$ cat config.mk
export PLATFORM = asap7
export DESIGN_NAME = ref_row_feeder
export DESIGN_NICKNAME = d
export VERILOG_FILES = /design/src/rtl/me_pkg.sv /design/src/rtl/row_assembler.sv /design/src/rtl/ref_row_feeder.sv
export SDC_FILE = /design/constraint.sdc
export NUM_CORES = 1
export LEC_CHECK = 0
export BUFFER_PORTS_ARGS = -buffer_cell BUFx4_ASAP7_75t_R
export CORE_MARGIN = 2.5
export CORE_UTILIZATION = 58
export CORNER = TC
export CTS_CLUSTER_SIZE = 25
export DETAILED_ROUTE_END_ITERATION = 10
export HOLD_SLACK_MARGIN = 6.0
export MAX_ROUTING_LAYER = M5
export PLACE_DENSITY = 0.81
export SLEW_MARGIN = 10
export SYNTH_ARGS = -nofsm -noshare
export SYNTH_HDL_FRONTEND = slang
export SYNTH_SLANG_ARGS = --single-unit
$ cat constraint.sdc
# times in ps, capacitances in fF
create_clock -name clk -period 545 [get_ports clk]
set_input_delay 0 -clock clk [delete_from_list [all_inputs] [get_ports clk]]
set_output_delay 0 -clock clk [all_outputs]
set_load 2 [all_outputs]
$ cat src/rtl/me_pkg.sv
// Shared motion-estimation constants and types.
// Used by the reference memory and its row feeder.
package me_pkg;

    localparam int PIXEL   = 8;
    localparam int X       = 32;
    localparam int BUS_PIX = 8;

    typedef enum logic [1:0] {
        IDLE,
        FETCH,
        FLUSH
    } feeder_state_t;

endpackage

$ cat src/rtl/row_assembler.sv
// Packs frame-buffer beats into one reference row.
// Beat n lands at the n-th slot from the MSB end.
import me_pkg::*;

module row_assembler #(
    parameter int PIXEL   = me_pkg::PIXEL,
    parameter int X       = me_pkg::X,
    parameter int BUS_PIX = me_pkg::BUS_PIX
) (
    input  logic                       clk,
    input  logic                       rst,
    input  logic                       clr,
    input  logic                       wr_en,
    input  logic [BUS_PIX*PIXEL-1:0]   wr_data,
    output logic [X*PIXEL-1:0]         row,
    output logic                       full
);

    localparam int BEATS = X / BUS_PIX;
    localparam int CW    = $clog2(BEATS + 1);
    localparam int BW    = BUS_PIX * PIXEL;

    logic [CW-1:0]      cnt_q, cnt_d;
    logic [CW-1:0]      idx;
    logic [X*PIXEL-1:0] row_q, row_d;

    // A clear restarts at beat 0; a beat in the same cycle becomes beat 0.
    always_comb begin
        cnt_d = cnt_q;
        row_d = row_q;
        idx   = clr ? '0 : cnt_q;
        if (clr) begin
            cnt_d = '0;
        end
        if (wr_en && (idx < CW'(BEATS))) begin
            for (int b = 0; b < BEATS; b++) begin
                if (idx == CW'(b)) begin
                    row_d[(X-b*BUS_PIX)*PIXEL-1 -: BW] = wr_data;
                end
            end
            cnt_d = idx + CW'(1);
        end
    end

    // Fill counter and pack register.
    always_ff @(posedge clk) begin
        if (rst) begin
            cnt_q <= '0;
            row_q <= '0;
        end else begin
            cnt_q <= cnt_d;
            row_q <= row_d;
        end
    end

    assign row  = row_q;
    assign full = (cnt_q == CW'(BEATS));

endmodule

$ cat src/rtl/ref_row_feeder.sv
// Streams a search window from the frame buffer
// into the reference memory, one packed row per strobe.
import me_pkg::*;

module ref_row_feeder #(
    parameter int PIXEL   = me_pkg::PIXEL,
    parameter int X       = me_pkg::X,
    parameter int BUS_PIX = me_pkg::BUS_PIX,
    parameter int ROWS    = 64,
    parameter int ADDR_W  = 20
) (
    input  logic                     clk,
    input  logic                     rst,
    input  logic                     start,
    input  logic [ADDR_W-1:0]        base_addr,
    input  logic [ADDR_W-1:0]        stride,
    input  logic                     hold,
    output logic                     mem_req_valid,
    output logic [ADDR_W-1:0]        mem_req_addr,
    input  logic                     mem_req_ready,
    input  logic                     mem_rsp_valid,
    input  logic [BUS_PIX*PIXEL-1:0] mem_rsp_data,
    output logic [X*PIXEL-1:0]       ref_input,
    output logic                     beg_en,
    output logic                     busy,
    output logic                     done
);

    localparam int BEATS = X / BUS_PIX;
    localparam int QCW   = $clog2(BEATS + 1);
    localparam int RCW   = $clog2(ROWS + 1);

    feeder_state_t      state_q, state_d;
    logic [ADDR_W-1:0]  row_base_q, row_base_d;
    logic [ADDR_W-1:0]  stride_q, stride_d;
    logic [RCW-1:0]     row_cnt_q, row_cnt_d;
    logic [QCW-1:0]     req_cnt_q, req_cnt_d;
    logic [X*PIXEL-1:0] ref_q, ref_d;
    logic               beg_q, beg_d;
    logic               busy_q, busy_d;
    logic               done_q, done_d;

    logic               in_fetch;
    logic               req_hs;
    logic               row_wr;
    logic               asm_clr;
    logic               asm_full;
    logic [X*PIXEL-1:0] asm_row;

    // Request port decodes straight from the counters so it holds under stall.
    always_comb begin
        in_fetch      = (state_q == FETCH);
        mem_req_valid = in_fetch
                      && (req_cnt_q < QCW'(BEATS))
                      && (row_cnt_q < RCW'(ROWS));
        mem_req_addr  = '0;
        if (in_fetch) begin
            mem_req_addr = row_base_q
                         + ADDR_W'(req_cnt_q) * ADDR_W'(BUS_PIX);
        end
        req_hs  = mem_req_valid && mem_req_ready;
        row_wr  = in_fetch && asm_full && !hold;
        asm_clr = row_wr || !in_fetch;
    end

    row_assembler #(
        .PIXEL   (PIXEL),
        .X       (X),
        .BUS_PIX (BUS_PIX)
    ) u_asm (
        .clk     (clk),
        .rst     (rst),
        .clr     (asm_clr),
        .wr_en   (in_fetch && mem_rsp_valid),
        .wr_data (mem_rsp_data),
        .row     (asm_row),
        .full    (asm_full)
    );

    // Window sequencing: launch, per-row write, final flush.
    always_comb begin
        state_d    = state_q;
        row_base_d = row_base_q;
        stride_d   = stride_q;
        row_cnt_d  = row_cnt_q;
        req_cnt_d  = req_cnt_q;
        ref_d      = ref_q;
        beg_d      = 1'b0;
        busy_d     = busy_q;
        done_d     = 1'b0;
        unique case (state_q)
            IDLE: begin
                if (start) begin
                    state_d    = FETCH;
                    row_base_d = base_addr;
                    stride_d   = stride;
                    row_cnt_d  = '0;
                    req_cnt_d  = '0;
                    busy_d     = 1'b1;
                end
            end
            FETCH: begin
                if (req_hs) begin
                    req_cnt_d = req_cnt_q + QCW'(1);
                end
                if (row_wr) begin
                    ref_d      = asm_row;
                    beg_d      = 1'b1;
                    req_cnt_d  = '0;
                    row_cnt_d  = row_cnt_q + RCW'(1);
                    row_base_d = row_base_q + stride_q;
                    if (row_cnt_q == RCW'(ROWS - 1)) begin
                        state_d = FLUSH;
                    end
                end
            end
            FLUSH: begin
                state_d = IDLE;
                busy_d  = 1'b0;
                done_d  = 1'b1;
            end
            default: begin
                state_d = IDLE;
                busy_d  = 1'b0;
            end
        endcase
    end

    // State, counters and registered outputs.
    always_ff @(posedge clk) begin
        if (rst) begin
            state_q    <= IDLE;
            row_base_q <= '0;
            stride_q   <= '0;
            row_cnt_q  <= '0;
            req_cnt_q  <= '0;
            ref_q      <= '0;
            beg_q      <= 1'b0;
            busy_q     <= 1'b0;
            done_q     <= 1'b0;
        end else begin
            state_q    <= state_d;
            row_base_q <= row_base_d;
            stride_q   <= stride_d;
            row_cnt_q  <= row_cnt_d;
            req_cnt_q  <= req_cnt_d;
            ref_q      <= ref_d;
            beg_q      <= beg_d;
            busy_q     <= busy_d;
            done_q     <= done_d;
        end
    end

    assign ref_input = ref_q;
    assign beg_en    = beg_q;
    assign busy      = busy_q;
    assign done      = done_q;

endmodule
==> out/metrics.csv, run 1 <==
metric,value,unit
Synth area leaders,"DFFHQNx1 (49%), OA211x2 (19%), NAND2x1 (15%)",
Syn Std Cell Area,340,µm²
first-pass GRT wire length,12900,µm
M2 WL,2920,µm
worst-margin pin slew,289,ps
DRT Pass-1 Iters,5,
status,"finished, final reports clean",
Post-synth top cells,"NAND2x1 (575), DFFHQNx1 (570), OA211x2 (550), INVx1 (287), BUFx2 (209)",
Clock Root Buffer,BUFx8,
via count,25800,
Worst EP arrival,543,ps
Layout area overhead,25.9,%
design area,428,µm²
Placer Congestion,0.595,
routed wl M3,4130,µm
RSZ-0062 raised after global routing,true,
Total Die Area,853,µm²
"area leader, netlist",DFFHQNx1,
"Net count, final",3383,
Initial Util,59.3,%
Slew headroom,9.54,%
setup TNS,0,ps
Vias/cell,7.43,
die width,29.2,µm
worst hold stages,7,
CP peak stage delay,55,ps
Core Rows,88,
CP Cell Sequence,OR2x2 > FAx1 > INVx1 > FAx1 > INVx1 > OR5x1 > OR4x1 > OR3x1 > OR3x1 > BUFx3 > OR2x2 > NAND2x1 > AND3x1 > BUFx4f,
reg2reg path depth,7,
diode count,0,
CP Data Required Time,545,ps
share of the synthesized area in the top cell type,48.9,%
H-tree levels,1,
Tot Pwr,2500,µW
Max Cap Viol,0,
Die Span Y,29.2,µm
Routed Antenna Nets,0,
First DRT Iteration DRCs,895,
CTS sink cnt,570,
Buffers on Ports,389,
CP Launch Type,flip-flop,
Synth cell types,35,
Post-synth ARST share,0,%
Leak,0.460,µW
CTS tree,built,
Crit path buffers/inverters,4,
Final Hold Violating Endpoints,0,
Top-Level Pins,390,
Post-route DRC,0,
DP Wirelength,5240,µm
syn avg cell area,0.137,µm²
share of layout cells above drive strength 1,52.1,%
min cycle time layout,543,ps
max-slew violations,0,
Mapped Nets,2587,
Core ar.,574,µm²
Synth Register Bits,570,
top-count cell post-synth,NAND2x1,
synthesized instance count,2474,
post-placement cell area,373,µm²
insertion delay to the later sink of the worst-skew pair,103,ps
"Clk pin slew, worst setup/hold paths",20,ps
Critical Path Stages,14,
GRT overflow,0,
M4 wire len,996,µm
"delay-heaviest family, CP",simple AND/OR/NAND/NOR gates,
CP Class,reg -> out,
drt wl/cell,2.43,µm
CP max FO,2,
GRT Total Usage,14.8,%
Max Freq,1.84,GHz
multi-input logic area,145,µm²
Crit. End Element,output pin,
Layout Skew,12.0,ps
Synth Flop Type,DFFHQNx1,
FILL cells,2371,
final WL,8440,µm
largest net degree at the start of global routing,168,
part of the cycle the worst path needs,99.7,%
Crit-path slowest cell,DFFHQNx1,
CTS max path bufs,3,
endpoints failing setup,0,
register area,166,µm²
CTS buffer count,30,
Ys Warns,1,
sequential area share after synthesis,48.9,%
vias in the first global route,23700,
hold crit path type,in -> reg,
Power Density,5830,mW/mm²
worst vdd ir,2970,µV
==> power breakdown <==
part	total (µW)	switching [µW]	internal (µW)
Combinational	238	103	135
Clock	966	436	530
Sequential	1290	27.1	1260
Total	2500	566	1930
==> state kept, by name, summed over array words and instances, names as in the netlist, 2 cells and up <==
register     flops
row_base_q      20
u_asm.row      256
row_cnt_q        7
ref_input      256
state_q          2
req_cnt_q        3
u_asm.cnt_q      3
stride_q        20
==> logic make-up after synthesis <==
family                     count (synthesis)  synth area share, %
AOI/OAI and AO/OA                        631                 21.7
xor gates and xnor gates                  34                 1.60
adders and majority gates                 18                0.759
buffers and inverters                    501                 8.36
DFF                                      570                 48.9
and+or+nand+nor                          720                 18.7
==> path summary, 6_finish.rpt <==
check	endpoint	slack, ps	start
worst min register to register	done	60	state_q[0]
worst max-delay path	mem_req_addr[18]	2	row_base_q[3]
worst min-delay path	row_base_q[15]	9	base_addr[15]
worst max register to register	u_asm.row[231]	42	state_q[0]
==> metal layers <==
layer | global-route usage, % | vias to the layer above | share of wire [%]
M1 | - | 9876 | -
M2 | 24.4 | 13900 | 35
M3 | 23.8 | 1711 | 49
M4 | 4.18 | 318 | 12
M5 | 2.93 | 0 | 4.6
M6 | - | 0 | 0
M7 | - | - | 0
==> area by class of cell <==
| class | count | share of cell area [%] |
|---|---|---|
| sequential | 570 | 38.9 |
| multi-input combinational | 1403 | 34.0 |
| timing repair buffer | 978 | 19.7 |
| clock buffer | 50 | 3.17 |
| inverter | 287 | 2.94 |
| tap | 176 | 1.20 |
| clock inverter | 5 | 0.174 |
==> metrics by stage <==
step	instances	utilization (%)	hold slack [ps]	setup slack, ps
finish	3469	74.6	9.30	1.77
detailed placement	2858	65.0	42.6	50.7
global placement	2858	65.0	41.4	51.7
floorplan	2474	-	16.3	66.4
global route	3469	74.6	6.12	-16.1
CTS	3468	74.6	6.07	0.954
==> worst register-to-register path: stages (launching register included) <==
cell and delay (ps):
DFFHQNx1 58, INVx1 44, NAND2x1 67, BUFx3 56, OR3x1 43, BUFx6f 32
OA211x2 169, BUFx2 22
==> placed cells by master (no fill, tap or decap), drive strengths merged, types with 3 or more instances in the layout <==
cell / netlist / routed
BUF: 214 / 1028
NAND2: 575 / 575
DFFHQN: 570 / 570
OA211: 550 / 550
INV: 287 / 291
OA21: 30 / 30
AND3: 27 / 27
OR3: 26 / 26
OR2: 24 / 24
AND2: 21 / 21
XOR2: 19 / 19
NOR2: 16 / 16
MAJ: 15 / 15
XNOR2: 15 / 15
AO21: 15 / 15
AND4: 14 / 14
OAI21: 10 / 10
OR5: 9 / 9
OR4: 7 / 7
OAI22: 5 / 5
AOI21: 5 / 5
AOI211: 4 / 4
OA22: 3 / 3
AO221: 3 / 3
FA: 3 / 3
==> repair_timing <==
| item | in CTS | in global routing |
|---|---|---|
| setup buffers | 8 | 0 |
| hold buffers | 547 | 1 |
| resized for setup | 3 | 2 |
| setup endpoints to repair | 3 | 3 |
| pin swaps | 9 | 2 |
| hold endpoints to repair | 307 | 1 |
No activity file was read; power rests on OpenSTA's default activity.
==> inputs of run 2 (changes only) <==
--- a/config.mk
+++ b/config.mk
@@ -5,15 +5,16 @@
 export SDC_FILE = /design/constraint.sdc
 export NUM_CORES = 1
 export LEC_CHECK = 0
-export BUFFER_PORTS_ARGS = -buffer_cell BUFx4_ASAP7_75t_R
 export CORE_MARGIN = 2.5
-export CORE_UTILIZATION = 58
+export CORE_UTILIZATION = 59
 export CORNER = TC
 export CTS_CLUSTER_SIZE = 25
 export DETAILED_ROUTE_END_ITERATION = 10
+export DONT_BUFFER_PORTS = 1
 export HOLD_SLACK_MARGIN = 6.0
 export MAX_ROUTING_LAYER = M5
-export PLACE_DENSITY = 0.81
+export PLACE_DENSITY = 0.76
+export SETUP_SLACK_MARGIN = 40.0
 export SLEW_MARGIN = 10
 export SYNTH_ARGS = -nofsm -noshare
 export SYNTH_HDL_FRONTEND = slang
==> run 2 against run 1 <==
Die area decreased by 1.4%. Register-to-register slack improved by 21 ps. Non-clock buffer count decreased by 182. Sequential share of layout area increased by 2.6 points. Flip-flop and latch count unchanged. Combinational power increased by 2%. Global-route usage decreased by 1.1 points. Sequential power about the same. Design area decreased by 6.2%. Routed wire length decreased by 0.98%. Via count decreased by 2.4%.
==> out/metrics.csv, run 2 (synthesis gave the netlist of run 1 again) <==
metric,value,unit,change
Critical Path Stages,13,,-1
CTS tree,built,,
Initial Util,59.8,%,+0.54 points
status,"finished, final reports clean",,
drt wl/cell,2.54,µm,+4.6%
Layout Skew,9.90,ps,-2.05 ps
routed wl M3,4050,µm,-2.0%
Max Cap Viol,0,,unchanged
Post-route DRC,0,,unchanged
Slew headroom,22.1,%,+13 points
DP Wirelength,4940,µm,-5.7%
CP Class,reg -> out,,
worst vdd ir,3340,µV,+13%
Max Freq,1.85,GHz,+0.23%
endpoints failing setup,0,,unchanged
Layout area overhead,18.1,%,
Buffers on Ports,0,,-100%
FILL cells,2282,,-3.8%
Vias/cell,7.66,,+3.1%
Crit. End Element,output pin,,
CP Launch Type,flip-flop,,
die width,29.0,µm,-0.71%
min cycle time layout,542,ps,-1.25 ps
max-slew violations,0,,unchanged
Total Die Area,841,µm²,-1.4%
diode count,0,,unchanged
"Net count, final",3200,,-5.4%
reg2reg path depth,12,,+5
Crit path buffers/inverters,3,,-1
CP Cell Sequence,OR2x2 > FAx1 > INVx1 > FAx1 > INVx1 > OR5x1 > OR4x1 > OR3x1 > OR3x1 > BUFx3 > OR2x2 > NAND2x1 > AND3x2,,
Routed Antenna Nets,0,,unchanged
hold_ws,9.69,ps,+0.400 ps
Placer Congestion,0.606,,+1.8%
Crit-path slowest cell,DFFHQNx1,,
M4 wire len,1160,µm,+16%
Worst EP arrival,542,ps,about the same
setup TNS,0,ps,unchanged
final WL,8360,µm,-0.98%
largest net degree at the start of global routing,235,,+40%
worst hold stages,6,,-1
GRT overflow,0,,unchanged
GRT Total Usage,13.8,%,-1.1 points
worst-margin pin slew,249,ps,-40.3 ps
hold crit path type,in -> reg,,
M2 WL,2670,µm,-8.5%
CP peak stage delay,56,ps,about the same
via count,25200,,-2.4%
CTS buffer count,29,,-3.3%
First DRT Iteration DRCs,957,,+6.9%
Power Density,5970,mW/mm²,+2.4%
Top-Level Pins,390,,unchanged
insertion delay to the later sink of the worst-skew pair,101,ps,about the same
Core ar.,568,µm²,-0.89%
Final Hold Violating Endpoints,0,,unchanged
CP max FO,2,,unchanged
first-pass GRT wire length,11700,µm,-9.7%
"commonest cells after routing, fill and taps aside","BUFx2 (759), NAND2x1 (575), DFFHQNx1 (569)",,
Core Rows,88,,unchanged
Clock Root Buffer,BUFx8,,
CTS sink cnt,570,,unchanged
vias in the first global route,21200,,-11%
RSZ-0062 raised after global routing,true,,
part of the cycle the worst path needs,99.4,%,-0.23 points
Die Span Y,29.0,µm,-0.71%
share of layout cells above drive strength 1,49.3,%,-2.8 points
Leak,0.399,µW,-13%
CP Data Required Time,545,ps,about the same
DRT Pass-1 Iters,4,,-1
CTS max path bufs,3,,unchanged
"delay-heaviest family, CP",simple AND/OR/NAND/NOR gates,,
"most common cell after layout, fill and taps aside",BUFx2,,
H-tree levels,1,,unchanged
"Clk pin slew, worst setup/hold paths",19,ps,about the same
-- run 2: cell count changes in the layout (fill, tap and decap cells not counted), moves of 2 or more --
cell,before,now
BUFx4,386,0
BUFx2,550,759
BUFx10,14,9
INVx6,0,4
AND3x1,27,24
AND3x2,0,3
BUFx3,27,24
INVx3,2,5
BUFx16f,28,26
BUFx6f,12,10
-- run 2: worst min-delay path, cell delays in order --
cell and delay [ps]:
BUFx2 15, BUFx2 17, BUFx2 17, BUFx2 19, BUFx2 24, OA211x2 32
-- run 2: what timing repair did --
item | in CTS | in global routing
pin swaps | 6 | 2
gates resized for setup | 1 | 4
hold buffers | 507 | 250
setup endpoints to repair | 5 | 6
endpoints found under the hold margin | 347 | 119
setup buffers | 8 | 3
-- run 2: per-stage QoR --
step | instance area, µm² | total power [µW] | instances | worst slack [ps] | util [%]
5_1_grt | 401 | 2440 | 3284 | -9.48 | 70.6
6_report | 401 | 2400 | 3284 | 3.03 | 70.6
3_3_place_gp | 333 | 1470 | 2463 | 58.8 | 58.5
3_5_place_dp | 333 | 1470 | 2463 | 55.7 | 58.5
2_1_floorplan | 340 | 1470 | 2474 | 66.4 | -
4_1_cts | 382 | 2350 | 3030 | 13.4 | 67.3
-- run 2: worst paths after layout --
path	slack [ps]	to	from
worst max-delay path	3	mem_req_addr[18]	row_base_q[3]
worst min-delay path	10	u_asm.row[135]	mem_rsp_data[7]
worst max register to register	63	u_asm.row[170]	u_asm.cnt_q[1]
worst min register to register	61	done	state_q[0]
-- run 2: cell type report --
cell class	instances	area (µm²)	share of cell area, %
well taps	176	5.13	1.28
clock buffers	42	11.1	2.75
multi-input cells	1403	145	36.2
repair buffers	796	60.0	14.9
inverters	287	12.6	3.14
flip-flops and latches	570	166	41.4
clock inverters	10	0.977	0.243
-- run 2: per-layer routing --
layer | up-vias | global-route usage (%) | share of wire (%)
M7 | - | - | 0
M6 | 0 | - | 0
M5 | 0 | 3.27 | 5.7
M4 | 351 | 5.25 | 14
M3 | 1890 | 21.2 | 48
M2 | 13400 | 22.0 | 32
M1 | 9508 | - | -
-- run 2: power by group --
group | internal, µW | leakage (µW) | switching, µW
clock network | 434 | 0.0183 | 430
registers | 1260 | 0.125 | 27.4
logic | 134 | 0.256 | 107
total | 1830 | 0.399 | 565
==> inputs of run 3 (changes only) <==
==> constraint.sdc (replaced) <==
# times in ps, capacitances in fF
create_clock -name clk -period 560 [get_ports clk]
set_input_delay 0 -clock clk [delete_from_list [all_inputs] [get_ports clk]]
set_output_delay 0 -clock clk [all_outputs]
set_load 2 [all_outputs]
==> run 3 against run 2 <==
Sequential share of layout area is 0.099 points lower. Die area stayed put. Critical path depth stayed put. Clock skew is 5.1 ps higher. Largest cell class unchanged. Global-route usage is 0.41 points higher. Critical path type unchanged. Register-to-register slack worse by 5 ps. Worst setup slack better by 11 ps. Critical endpoint unchanged. Worst hold slack better by 1.5 ps. Sequential power hardly changed. Non-clock buffer count is 8 higher. Count of clock-buffer cells in the layout is 3 higher.
==> out/metrics.csv, run 3 (synthesis gave the netlist of run 1 again) <==
metric,value,unit,change
CP peak stage delay,54,ps,-2 ps
"delay-heaviest family, CP",simple AND/OR/NAND/NOR gates,,
min cycle time layout,546,ps,
largest net degree at the start of global routing,137,,-42%
DP Wirelength,4990,µm,+0.96%
hold crit path type,in -> reg,,
via count,25600,,+1.7%
Util after Layout,70.8,%,+0.17 points
Crit. Startpoint,req_cnt_q[0],,
CTS max path bufs,3,,unchanged
hold_ws,11.2,ps,+1.47 ps
Slew headroom,16.7,%,-5.4 points
FILL cells,2303,,+0.92%
endpoints failing setup,0,,unchanged
Clock Root Buffer,BUFx8,,
Crit. End Element,output pin,,
RSZ-0062 raised after global routing,true,,
drt wl/cell,2.62,µm,+3.0%
Vias/cell,7.77,,+1.3%
CP Cell Sequence,OR2x2 > FAx1 > INVx1 > FAx1 > INVx1 > OR5x1 > OR4x1 > OR3x1 > OR3x1 > BUFx3 > OR2x2 > NAND2x1 > AND3x2,,
Total Die Area,841,µm²,unchanged
max-slew violations,0,,unchanged
Routed Antenna Nets,0,,unchanged
CP Data Required Time,560,ps,+15 ps
CP Launch Type,flip-flop,,
"commonest cells after routing, fill and taps aside","BUFx2 (764), NAND2x1 (575), DFFHQNx1 (569)",,
Crit path buffers/inverters,3,,unchanged
worst setup margin,13.8,ps,+10.8 ps
die width,29.0,µm,unchanged
Placer Congestion,0.604,,-0.28%
Layout Skew,15.0,ps,+5.14 ps
CTS tree,built,,
worst-margin pin slew,267,ps,+17.4 ps
Tot Pwr,2330,µW,-2.9%
Post-route DRC,0,,unchanged
Initial Util,59.8,%,unchanged
Die Span Y,29.0,µm,unchanged
status,"finished, final reports clean",,
Buffers on Ports,0,,unchanged
"Clk pin slew, worst setup/hold paths",18,ps,about the same
CP Class,reg -> out,,
final WL,8640,µm,+3.3%
GRT Total Usage,14.2,%,+0.41 points
Core ar.,568,µm²,unchanged
vias in the first global route,21500,,+1.7%
"most common cell after layout, fill and taps aside",BUFx2,,
CP max FO,4,,+2
HP Start,mem_req_ready,,
Core Rows,88,,unchanged
Max Cap Viol,0,,unchanged
DP Worst Slack,62.1,ps,+6.47 ps
RR Startpoint,u_asm.cnt_q[1],,
Final Hold Violating Endpoints,0,,unchanged
CTS sink cnt,570,,unchanged
GRT overflow,0,,unchanged
Crit-path slowest cell,DFFHQNx1,,
diode count,0,,unchanged
Max Freq,1.83,GHz,
H-tree levels,1,,unchanged
First DRT Iteration DRCs,913,,-4.6%
DRT Pass-1 Iters,4,,unchanged
CTS buffer count,30,,+3.4%
Leak,0.400,µW,+0.23%
share of layout cells above drive strength 1,49.5,%,+0.21 points
"Net count, final",3209,,+0.28%
worst vdd ir,3860,µV,+15%
Worst EP arrival,546,ps,+4 ps
Power Density,5790,mW/mm²,-3.1%
part of the cycle the worst path needs,97.5,%,
insertion delay to the later sink of the worst-skew pair,105,ps,+4 ps
Top-Level Pins,390,,unchanged
first-pass GRT wire length,12000,µm,+2.6%
Layout area overhead,18.4,%,
run 3: changes by cell type in the layout (fill, tap and decap cells not counted), moves of 2 or more:
cell     delta
BUFx6f      +3
BUFx16f     +2
INVx6       -3
INVx5       +4
BUFx3       +6
BUFx10      -7
BUFx2       +5
run 3: per-layer routing:
metal	GRT usage [%]	routed length, µm
M2	22.8	2750
M3	22.3	4230
M4	5.02	1200
M5	2.88	458
M6	-	0
M7	-	0
run 3: metrics by stage:
stage / cells / TNS [ps] / area [µm²]
2_1_floorplan: 2474 / 0 / 340
3_3_place_gp: 2467 / 0 / 333
3_5_place_dp: 2467 / 0 / 333
4_1_cts: 3040 / 0 / 383
5_1_grt: 3295 / -2.93 / 402
6_report: 3295 / 0 / 402
run 3: report_power, final:
group / switching, µW / internal (µW) / leakage [µW]
Sequential: 26.8 / 1230 / 0.125
Clock: 421 / 411 / 0.0178
Combinational: 107 / 132 / 0.257
Total: 554 / 1770 / 0.400
run 3: final timing paths:
path	end	slack [ps]	cells after the start
setup reg to reg	u_asm.row[161]	58	13
setup / recovery	mem_req_addr[18]	14	13
hold / removal	req_cnt_q[1]	11	7
hold reg to reg	done	63	1
run 3: cell type report:
| type | instances | area, µm² | area share [%] |
|---|---|---|---|
| flip-flops and latches | 570 | 166 | 41.3 |
| multi-input cells | 1403 | 145 | 36.1 |
| well taps | 176 | 5.13 | 1.28 |
| clock inverters | 10 | 1.17 | 0.290 |
| clock buffers | 45 | 10.9 | 2.71 |
| inverters | 287 | 12.6 | 3.13 |
| repair buffers | 804 | 60.9 | 15.1 |
run 3: worst reg2reg max path: stages, from the launching register on:
cell      delay [ps]
DFFHQNx1          69
NAND2x1           19
OR3x1             36
BUFx2             28
NAND2x1           26
OAI21x1           18
BUFx2             22
BUFx2             21
OR3x1             37
OR2x2             37
BUFx4             68
NAND2x1           51
OA211x2           30
BUFx2             19
run 3: repair_timing:
| action | in CTS | in global routing |
|---|---|---|
| pin swaps | 7 | 3 |
| setup endpoints to repair | 5 | 10 |
| gates resized for setup | 4 | 3 |
| hold buffers | 509 | 248 |
| setup buffers | 9 | 5 |
| gates cloned | 0 | 0 |
| hold endpoints to repair | 312 | 118 |
